<file path="src/rtl/temporizador_multicanal_pkg.sv">
// temporizador_multicanal_pkg: shared state encoding, channel names and index-width helper
package temporizador_multicanal_pkg;
    typedef enum logic [1:0] {IDLE = 2'd0, RUN = 2'd1, FIN = 2'd2} estado_t;
    localparam int R_CH = 2;
    localparam int G_CH = 1;
    localparam int B_CH = 0;
    function automatic int idx_w(input int n);
        return (n > 1) ? $clog2(n) : 1;
    endfunction
endpackage

</file>
<file path="src/rtl/temporizador_multicanal_selector_canal.sv">
// selector_canal: highest set mask bit at or below start_i
module selector_canal
    import temporizador_multicanal_pkg::*;
#(
    parameter int N_CH = 3,
    parameter int IW = idx_w(N_CH)
) (
    input  logic [N_CH-1:0] mask_i,
    input  logic [IW-1:0]   start_i,
    output logic [IW-1:0]   idx_o,
    output logic            valid_o
);
    always_comb begin
        idx_o = '0;
        valid_o = 1'b0;
        for (int i = 0; i < N_CH; i++) begin
            if (mask_i[i] && i <= int'(start_i)) begin
                idx_o = IW'(i);
                valid_o = 1'b1;
            end
        end
    end
endmodule

</file>
<file path="src/rtl/temporizador_multicanal.sv">
// temporizador_multicanal: runs each eligible channel for its latched count+1 cycles,
// highest channel first, with pause, abort and busy/done status.
module temporizador_multicanal
    import temporizador_multicanal_pkg::*;
#(
    parameter int N_CH = 3,
    parameter int CNT_W = 5,
    parameter bit SKIP_ZERO = 1'b1
) (
    input  logic                  clk,
    input  logic                  reset,
    input  logic                  enter,
    input  logic                  pause,
    input  logic                  abort,
    input  logic [N_CH*CNT_W-1:0] ciclos,
    output logic [N_CH-1:0]       activo,
    output logic [N_CH-1:0]       flags,
    output logic                  busy,
    output logic                  done
);
    localparam int IW = idx_w(N_CH);
    estado_t estado_q, estado_d;
    logic [IW-1:0] canal_q, canal_d, sel_idx;
    logic [CNT_W-1:0] cnt_q, cnt_d, lim;
    logic [N_CH*CNT_W-1:0] shadow_q, shadow_d;
    logic [N_CH-1:0] mask;
    logic sel_valid;
    // Start scans the live counts; hand-off scans the latched counts strictly below canal
    always_comb begin
        mask = '0;
        for (int i = 0; i < N_CH; i++) begin
            mask[i] = (estado_q == IDLE) ? (!SKIP_ZERO || |ciclos[i*CNT_W +: CNT_W])
                                         : ((!SKIP_ZERO || |shadow_q[i*CNT_W +: CNT_W]) && i < int'(canal_q));
        end
    end
    selector_canal #(.N_CH(N_CH), .IW(IW)) u_sel (
        .mask_i (mask),
        .start_i(IW'(N_CH - 1)),
        .idx_o  (sel_idx),
        .valid_o(sel_valid)
    );
    assign lim = shadow_q[int'(canal_q)*CNT_W +: CNT_W];
    always_comb begin
        estado_d = estado_q;
        canal_d = canal_q;
        cnt_d = cnt_q;
        shadow_d = shadow_q;
        activo = '0;
        flags = '0;
        busy = estado_q != IDLE;
        done = estado_q == FIN && !abort;
        if (estado_q == IDLE) begin
            if (enter) begin
                shadow_d = ciclos;
                cnt_d = '0;
                canal_d = sel_valid ? sel_idx : canal_q;
                estado_d = sel_valid ? RUN : FIN;
            end
        end else if (abort) begin
            estado_d = IDLE;
            cnt_d = '0;
        end else if (estado_q == FIN) begin
            estado_d = IDLE;
        end else if (!pause) begin
            activo[canal_q] = 1'b1;
            if (cnt_q == lim) begin
                flags[canal_q] = 1'b1;
                cnt_d = '0;
                canal_d = sel_valid ? sel_idx : canal_q;
                estado_d = sel_valid ? RUN : FIN;
            end else begin
                cnt_d = cnt_q + 1'b1;
            end
        end
    end
    always_ff @(posedge clk or posedge reset) begin
        if (reset) begin
            estado_q <= IDLE;
            canal_q <= '0;
            cnt_q <= '0;
            shadow_q <= '0;
        end else begin
            estado_q <= estado_d;
            canal_q <= canal_d;
            cnt_q <= cnt_d;
            shadow_q <= shadow_d;
        end
    end
endmodule

</file>
<file path="config.mk">
export PLATFORM = ihp-sg13g2
export DESIGN_NAME = temporizador_multicanal
export DESIGN_NICKNAME = d
export VERILOG_FILES = /design/src/rtl/temporizador_multicanal_pkg.sv /design/src/rtl/temporizador_multicanal_selector_canal.sv /design/src/rtl/temporizador_multicanal.sv
export SDC_FILE = /design/constraint.sdc
export NUM_CORES = 1
export LEC_CHECK = 0
export BUFFER_PORTS_ARGS = -buffer_cell sg13g2_buf_2
export CORE_ASPECT_RATIO = 1.2
export CORE_MARGIN = 20
export CORE_UTILIZATION = 44
export CTS_CLUSTER_DIAMETER = 30
export DETAILED_ROUTE_END_ITERATION = 12
export GPL_TIMING_DRIVEN = 0
export PLACE_DENSITY_LB_ADDON = 0.15
export SYNTH_ARGS = -nofsm -noshare
export SYNTH_HDL_FRONTEND = slang
export SYNTH_SLANG_ARGS = --single-unit
</file>
<file path="constraint.sdc">
create_clock -name clk -period 1.6 [get_ports clk]
set_input_delay 0.24 -clock clk [delete_from_list [all_inputs] [get_ports clk]]
set_output_delay 0.24 -clock clk [all_outputs]
set_load 0.03 [all_outputs]
</file>
==> results of run 1 <==
-- through the flow --
step	instances	instance area, um^2
final	175	2880
after global routing	175	2880
after CTS	175	2910
after detailed placement	161	2730
after global placement	156	2690
after floorplan	129	2440
-- how the worst min path moves through the flow --
stage / from / endpoint / slack (ns) / cells after the start
3_5_place_dp: shadow_q[1] / shadow_q[1] / 0.33 / 1
3_3_place_gp: shadow_q[10] / shadow_q[10] / 0.32 / 1
4_1_cts: ciclos[4] / shadow_q[4] / 0.24 / 2
5_1_grt: ciclos[0] / shadow_q[0] / 0.23 / 2
2_1_floorplan: shadow_q[1] / shadow_q[1] / 0.31 / 1
6_report: ciclos[7] / shadow_q[7] / 0.24 / 2
-- what timing repair did --
item	4_1_cts	5_1_grt
pin swaps	6	14
resized for setup	6	2
setup buffers	9	1
endpoints found under the setup margin	3	12
-- sequential cells by signal, summed over array words and instances (netlist names) --
signal	cells
canal_q	2
cnt_q	5
shadow_q	15
estado_q	2
-- critical path: stages (launching register included) --
cell and delay, ns:
dfrbpq_2 0.22, buf_2 0.09, mux2_2 0.18, a22oi_1 0.09
xnor2_1 0.12, nor3_2 0.12, nand3_1 0.16, nor2_1 0.10
buf_2 0.14
-- per-layer routing --
| layer | GRT usage | part of all wire |
|---|---|---|
| Metal3 | 0.0740 | 0.38 |
| Metal4 | 0 | 0.014 |
| Metal2 | 0.152 | 0.60 |
| Metal5 | 0 | 0 |
-- placed cells by master, fill, tap and decap left out, types with 2 or more instances in the layout --
cell,count
buf_2,28
dfrbpq_1,23
mux2_1,20
buf_1,14
nor2_1,13
xnor2_1,8
o21ai_1,8
nor3_1,7
inv_1,6
a22oi_1,5
or4_1,5
buf_4,5
nand2_1,4
a21oi_1,3
nand3_1,3
mux2_2,2
nor3_2,2
nand2b_1,2
nor2b_1,2
nand2_2,2
xor2_1,2
-- final cells by class --
type                            count  share of cell area
Multi-Input combinational cell     97               0.415
Buffer                              2              0.0183
Sequential cell                    24               0.409
Inverter                            6              0.0114
Timing Repair Buffer               41               0.121
Clock buffer                        5              0.0252
-- logic make-up (layout without fill, tap and decap cells) --
group | count (synthesis) | count (layout) | share of synthesized area
muxes | 22 | 22 | 0.165
xor gates and xnor gates | 10 | 10 | 0.0594
buffers and inverters | 8 | 54 | 0.0349
AOI/OAI and AO/OA | 19 | 19 | 0.0779
DFF | 24 | 24 | 0.481
and+or+nand+nor | 46 | 46 | 0.182
-- power by group through the flow --
stage | clock [W] | sequential [W] | combinational, W
after floorplan | 0 | 0.00118 | 0.000590
after global placement | 0 | 0.00122 | 0.000699
after detailed placement | 0 | 0.00123 | 0.000715
after CTS | 0.000256 | 0.00121 | 0.000841
after global routing | 0.000280 | 0.00123 | 0.000887
final | 0.000247 | 0.00121 | 0.000813
==> metrics.txt, run 1 <==
Synth area leader=dfrbpq_1; number of global-route vias before repair=~1.2k; CP Class=flop to primary output; RSZ-0062 raised after global routing=yes; # nets final=just under 200; Fmax achieved=about 0.60 GHz; Worst Path Required=about 1.4 ns; max-fanout violation count=0; Warnings, synthesis=1; routed vias/inst=between 6 and 7; WHS=~0.24 ns; Synth top cells by count=24 x dfrbpq_1, 20 x mux2_1, 13 x nor2_1, 8 x o21ai_1, 8 x xnor2_1; sequential share of power=0.534; GRT Total Usage=0.0532; final setup fails=5; outcome=finished, violations left; Seq/Total Area, Yosys=0.481; pwr/cell area=791 nW/um^2; H-tree levels=2; worst skew pair latency=0.20 ns; I/O pins=28; crit path to=flags[2]; Fillers=~280; Place WS=-0.0837 ns; die area=between 10000 and 15000 um^2; Reg2Reg Depth=13; Critical Path Fanout Max=3; CP endpoint kind=primary output; Pins Over Slew Limit=0; count leader, synth=dfrbpq_1; WL Metal2=about 2900 um; CTS tree=done; Final Util=0.562; area of the core=roughly 5100 um^2; hold buffer count at cts=0; Slew @ Worst Pin=between 0.2 and 0.3 ns; initial antenna violation count=0; area of the multi-input gates=~1200 um^2; P_sw=around 0.00062 W; # Taps=0; Max Cap Viol=0; Port Buffers=27; largest net degree at the start of global routing=9; clk buf depth=2; CP startpoint kind=flop; Final Hold Viols=0; cell count after synthesis=roughly 130; Pre-Repair DR Iteration Count=4; Int Power=between 0.0015 and 0.002 W; clock share of power=0.109; RD Place Congestion=about 0.5; Area contributors post-synth=dfrbpq_1 48%, mux2_1 15%, xnor2_1 4.8%, nor2_1 3.9%, o21ai_1 3.0%; Worst-path clk slew=0.05 ns; starting density of the core=0.478; switch share=0.273; post-route ant nets=0; FF+latch area=about 1200 um^2; Mapped Nets=149; Mean Syn Cell Area=18.9 um^2; DR iter-0 viols=49; dominant synthesized flop cell=dfrbpq_1; RR Startpoint=canal_q[1]; maximum vdd drop=between 6000 and 7000 uV; r2r setup slk=-0.02 ns; wire length on Metal4=between 60 and 70 um; Die W=around 110 um; crit path launch=canal_q[1]; DRC=0; root buf cell=buf_4; wire length per cell=around 27 um; violated checks=negative setup slack; total wire length=~4700 um; CTS sink count=24; Die Y=approximately 120 um; RR Endpoint=canal_q[1]; area grow syn2layout=17.7%; Synth Register Bits=24; Yosys cell types=28; Leak=156 nW; Period minus WS final=between 1.5 and 2 ns; global-route wire length before repair=approximately 7500 um; Final period util=1.04; Vias=roughly 1.1k; Synth Cell Area=2440 um^2; Comb power frac=0.358; CTS buffer count=5; Detailed Place HPWL=3670 um; # rows=20; Worst Path Arrival=1.42 ns; GRT overflow=0; Setup TNS=-0.170 ns; share of layout cells above drive strength 1=0.263; setup ws final=-0.0568 ns; Inserted Diodes=0; post-synth top area share=0.481; routed wl Metal3=1820 um; Power, Total=0.00227 W; setup skew after layout=around 0.0095 ns; Max-slew headroom=0.895; Worst Hold Class=input port to flop
No activity file was read; power rests on OpenSTA's default activity.
==> run 2: changes to the inputs <==
==> constraint.sdc (replaced) <==
create_clock -name clk -period 1.6 [get_ports clk]
set_input_delay 0.24 -clock clk [delete_from_list [all_inputs] [get_ports clk]]
set_output_delay 0.24 -clock clk [all_outputs]
set_load 0.1 [all_outputs]
==> run 2 against run 1 <==
The flow still finishes with violations (negative setup slack). Count of clock-buffer cells in the layout unchanged. Highest routed layer unchanged. Setup slack worse by 0.045 ns. Maximum frequency is 2.7% lower. Combinational power increased by 3.1%. First-iteration DRC count rose by 27%. Utilization up 1.4 points. Sequential power is essentially flat. Final area increased by 2.5%. Critical endpoint is now flags[1]. Sequential cell count unchanged. Global-route usage rose by 0.11 points. Die area unchanged.
==> metrics.txt, run 2 (synthesized netlist as in run 1, its figures left out) <==
dpl cells=162; crit path launch=canal_q[1]; starting density of the core=0.478; routed wl Metal3=~2000 um; Leak=about 150 nW; most common cell after layout, fill and taps aside=buf_2; commonest cells after routing, fill and taps aside=26 x buf_2, 22 x dfrbpq_1, 20 x mux2_1, 15 x buf_1, 10 x nor2_1; Final period util=1.06; # rows=20; CTS sink count=24; I/O pins=28; GRT overflow=0; RR Endpoint=canal_q[1]; Slew @ Worst Pin=about 0.28 ns; final setup fails=3; RSZ-0062 raised after global routing=yes; Fmax achieved=between 0.5 and 0.6 GHz; Pre-Repair DR Iteration Count=4; Period minus WS final=approximately 1.7 ns; wire length per cell=27.6 um; DRC=0; CTS buffer count=5; Vias=1107; outcome=finished, violations left; largest net degree at the start of global routing=9; Die W=between 100 and 150 um; Power, Total=~0.0023 W; CTS tree=done; clk buf depth=2; die area=13100 um^2; CP Class=flop to primary output; Largest regs=shadow_q x15, cnt_q x5; root buf cell=buf_4; crit path to=flags[1]; Die Y=about 120 um; RR Startpoint=canal_q[1]; hold buffer count at cts=0; violated checks=negative setup slack; Worst-path clk slew=approximately 0.05 ns; WL Metal2=~2800 um; CP endpoint kind=primary output; H-tree levels=2; share of layout cells above drive strength 1=0.282; Pins Over Slew Limit=0; r2r setup slk=~0.22 ns; Worst Hold Class=input port to flop; Setup TNS=-0.254 ns; RD Place Congestion=0.542; wire length on Metal4=84 um; initial antenna violation count=0; # nets final=199; total wire length=a little under 5000 um; maximum vdd drop=between 7000 and 8000 uV; area of the core=about 5100 um^2; post-route ant nets=0; setup skew after layout=~0.0048 ns; top sig layer=Metal4; pwr/cell area=between 700 and 800 nW/um^2; DR iter-0 viols=just over 60; max-fanout violation count=0; Worst Path Arrival=approximately 1.5 ns; # Taps=0; Critical Path Fanout Max=7; number of global-route vias before repair=roughly 1.2k; CP startpoint kind=flop; Place WS=-0.167 ns; Detailed Place HPWL=roughly 3800 um; max FFs per register=15; Inserted Diodes=0; GRT Total Usage=0.0543; Fillers=280; Max Cap Viol=0; Final Hold Viols=0; routed vias/inst=6.25; worst skew pair latency=around 0.19 ns; Largest Register=shadow_q; Port Buffers=27; fin cells=roughly 180; global-route wire length before repair=about 7700 um; Worst Path Required=1.36 ns; Reg2Reg Depth=10; Max-slew headroom=0.890; area grow syn2layout=20.6%; setup ws final=-0.102 ns
run 2: worst min path at each step:
stage / startpoint / end / slack, ns / cells after the start
floorplan: shadow_q[1] / shadow_q[1] / 0.31 / 1
global placement: shadow_q[10] / shadow_q[10] / 0.32 / 1
detailed placement: shadow_q[14] / shadow_q[14] / 0.33 / 1
CTS: ciclos[12] / shadow_q[12] / 0.24 / 2
global route: ciclos[2] / shadow_q[2] / 0.23 / 2
finish: ciclos[12] / shadow_q[12] / 0.25 / 2
run 2: report_power, final:
part / internal (W) / switching, W / total (W)
clock: 0.000115 / 0.000120 / 0.000235
combinational: 0.000438 / 0.000401 / 0.000838
sequential: 0.00109 / 0.000126 / 0.00122
run 2: per-layer routing:
| layer | GRT usage | up-vias |
|---|---|---|
| Metal5 | 0 | - |
| Metal1 | - | 577 |
| Metal2 | 0.153 | 511 |
| Metal3 | 0.0772 | 19 |
| Metal4 | 0 | 0 |
run 2: metrics by stage:
stage                     hold slack (ns)  cell area [um^2]  utilization
after floorplan                     0.307              2450            -
after global placement              0.321              2700        0.527
after detailed placement            0.330              2740        0.535
after CTS                           0.240              2960        0.578
after global routing                0.235              2950        0.576
final                               0.249              2950        0.576
run 2: critical path: stages (launching register included):
cell and delay (ns):
dfrbpq_2 0.21, buf_16 0.08, buf_1 0.07, mux2_1 0.16
a22oi_1 0.10, xnor2_1 0.10, nor3_2 0.10, nand3_1 0.15
buf_2 0.12, nor2_2 0.07, buf_8 0.12
run 2: cell type report:
cell class / count / area (um^2) / area share
multi-input cells: 97 / 1200 / 0.408
flip-flops and latches: 24 / 1180 / 0.400
repair buffers: 43 / 408 / 0.139
clock buffers: 5 / 72.6 / 0.0246
plain buffers: 2 / 52.6 / 0.0179
inverters: 6 / 32.7 / 0.0111
run 2: timing repair:
item	4_1_cts	5_1_grt
setup endpoints to repair	3	3
setup buffers	7	4
gates resized for setup	14	3
pin swaps	5	7
==> run 3: changes to the inputs <==
ABC_AREA = 1   (was default)
SLEW_MARGIN = 10   (was default)
==> run 3 against run 2 <==
The run now ends clean. Clock power up 3%. Critical path depth unchanged. Synthesized cell count up 33%. Utilization down 1.8 points. Via count up 15%. Wire length up 2.9%. Count of clock-buffer cells in the layout unchanged. Cell count up 25%. Highest routed layer unchanged. Largest power group unchanged.
==> metrics.txt, run 3 <==
H-tree levels=2; initial antenna violation count=0; Comb power frac=0.405; post-synthesis xor/xnor area fraction=0.0401; Warnings, synthesis=1; Pins Over Slew Limit=0; Synth top cells by count=33 x nand2_1, 24 x dfrbpq_1, 18 x nand3_1, 16 x nor2_1, 13 x inv_1; sequential share of power=0.502; Worst-path clk slew=0.05 ns; RR Startpoint=estado_q[0]; post-synthesis mux area share=0.0573; worst skew pair latency=between 0.15 and 0.2 ns; main combinational cell family by area after synthesis=simple AND/OR/NAND/NOR gates; total wire length=around 5000 um; Simple-Gate Fraction of Synth Area=0.327; CTS buffer count=5; Critical Path Fanout Max=6; Vias=1270; GRT Total Usage=0.0534; Int Power=0.00172 W; area grow syn2layout=20.0%; Synth Cell Area=2530 um^2; crit path launch=canal_q[0]; Fmax achieved=0.663 GHz; r2r setup slk=0.32 ns; post-synth top area share=0.464; Worst Hold Class=input port to flop; Synth area leader=dfrbpq_1; Period minus WS final=about 1.5 ns; Reg2Reg Depth=7; Fillers=324; Final Hold Viols=0; RD Place Congestion=0.534; # nets final=about 240; RR Endpoint=shadow_q[0]; Mapped Nets=between 150 and 200; starting density of the core=0.465; Leak=approximately 160 nW; CTS sink count=24; commonest cells after routing, fill and taps aside=32 x nand2_1, 24 x buf_2, 22 x dfrbpq_1, 19 x buf_1, 18 x nand3_1; post-route ant nets=0; Max-slew headroom=0.904; Power, Total=roughly 0.0026 W; CP Class=flop to primary output; Place WS=slightly below 0.1 ns; switch share=0.339; dpl cells=205; Worst Path Arrival=~1.3 ns; CTS tree=done; global-route wire length before repair=roughly 7900 um; final setup fails=0; crit path to=flags[1]; I/O pins=28; clock share of power=0.093; DR iter-0 viols=74; Largest regs=shadow_q x15, cnt_q x5; setup skew after layout=roughly 0.0040 ns; routed vias/inst=5.75; Port Buffers=27; Largest Register=shadow_q; Inserted Diodes=0; clk buf depth=2; Max Cap Viol=0; area of the core=around 5400 um^2; # rows=21; largest net degree at the start of global routing=9; Die W=between 100 and 150 um; DRC=0; setup ws final=0.0928 ns; number of global-route vias before repair=~1.2k; Slew @ Worst Pin=around 0.24 ns; Worst Path Required=roughly 1.4 ns; Die Y=123 um; # Taps=0; count leader, synth=nand2_1; Area contributors post-synth=dfrbpq_1 46%, nand2_1 9.5%, nand3_1 6.4%, mux2_1 5.7%, nor2_1 4.6%; share of layout cells above drive strength 1=0.262; fin cells=221; pwr/cell area=approximately 860 nW/um^2; dominant synthesized flop cell=dfrbpq_1; outcome=completed; Synth Register Bits=24; maximum vdd drop=~8000 uV; Detailed Place HPWL=~4000 um; Pre-Repair DR Iteration Count=4; P_sw=about 0.0009 W; CP endpoint kind=primary output; wire length per cell=22.7 um; Seq/Total Area, Yosys=0.464; Mean Syn Cell Area=~15 um^2; Yosys cell types=25; max FFs per register=15; root buf cell=buf_4; GRT overflow=0; cell count after synthesis=~170; max-fanout violation count=0; most common cell after layout, fill and taps aside=nand2_1; die area=about 13000 um^2; Compound-Gate Fraction of Synth Area=0.0623; CP startpoint kind=flop; Final period util=0.942
run 3: cell types whose count changed after synthesis, sizes merged, moves of 3 or more:
cell	delta
a22oi	-4
or4	-5
nor2b	+5
a21oi	+3
nor2	+7
inv	+12
nand3	+15
nor3	-3
mux2	-14
nand2	+32
run 3: cell type report:
| cell class | count | area, um^2 | area share |
|---|---|---|---|
| repair buffers | 44 | 412 | 0.136 |
| multi-input cells | 128 | 1250 | 0.411 |
| clock buffers | 5 | 72.6 | 0.0239 |
| flip-flops and latches | 24 | 1180 | 0.388 |
| plain buffers | 2 | 14.5 | 0.00478 |
| inverters | 18 | 111 | 0.0364 |
run 3: how the worst min path moves through the flow:
| stage | startpoint | to | slack [ns] | cells after the start |
|---|---|---|---|---|
| after floorplan | shadow_q[6] | shadow_q[6] | 0.28 | 2 |
| after global placement | shadow_q[1] | shadow_q[1] | 0.29 | 2 |
| after detailed placement | shadow_q[11] | shadow_q[11] | 0.30 | 2 |
| after CTS | ciclos[13] | shadow_q[13] | 0.23 | 3 |
| after global routing | ciclos[14] | shadow_q[14] | 0.23 | 2 |
| final | ciclos[13] | shadow_q[13] | 0.23 | 3 |
run 3: routing by layer:
metal   routed length (um)  vias up  track usage
Metal1                   -      680            -
Metal2                2810      562        0.143
Metal3                2110       28       0.0790
Metal4                 101        0            0
Metal5                   0        -            0
run 3: worst max-delay path, cell delays in order (launching register included):
cell      delay (ns)
dfrbpq_2        0.23
buf_1           0.10
nand3_1         0.12
nand3_1         0.07
nand2_1         0.05
nand2_1         0.04
nand2_1         0.06
nor2b_2         0.08
nand2_2         0.11
nor2b_2         0.08
buf_8           0.12
run 3: what timing repair did:
action                                  in CTS  in global routing
gates resized for setup                      7                  3
gates cloned                                 0                  0
setup buffers                                2                  9
pin swaps                                    1                  4
endpoints found under the setup margin       3                  3
hold buffers                                 0                  0
run 3: logic make-up (layout without fill, tap and decap cells):
logic type,after synthesis,count (layout)
flip-flops,24,24
AO/OA/AOI/OAI,16,16
XOR/XNOR,7,7
AND/OR/NAND/NOR,97,97
multiplexers,8,8
buffers and inverters,20,69
run 3: stage by stage:
stage	hold slack (ns)	area [um^2]	setup TNS [ns]	utilization
detailed placement	0.296	2830	0	0.520
CTS	0.227	2960	0	0.543
floorplan	0.278	2540	-0.703	-
finish	0.231	3040	0	0.558
global placement	0.294	2790	0	0.512
global route	0.227	3040	-0.0365	0.558
run 3: power by group through the flow:
stage	Clock [W]	Combinational (W)	Sequential [W]
6_report	0.000242	0.00106	0.00131
5_1_grt	0.000270	0.00117	0.00133
4_1_cts	0.000251	0.000977	0.00131
3_5_place_dp	0	0.000952	0.00132
3_3_place_gp	0	0.000910	0.00131
2_1_floorplan	0	0.000769	0.00127
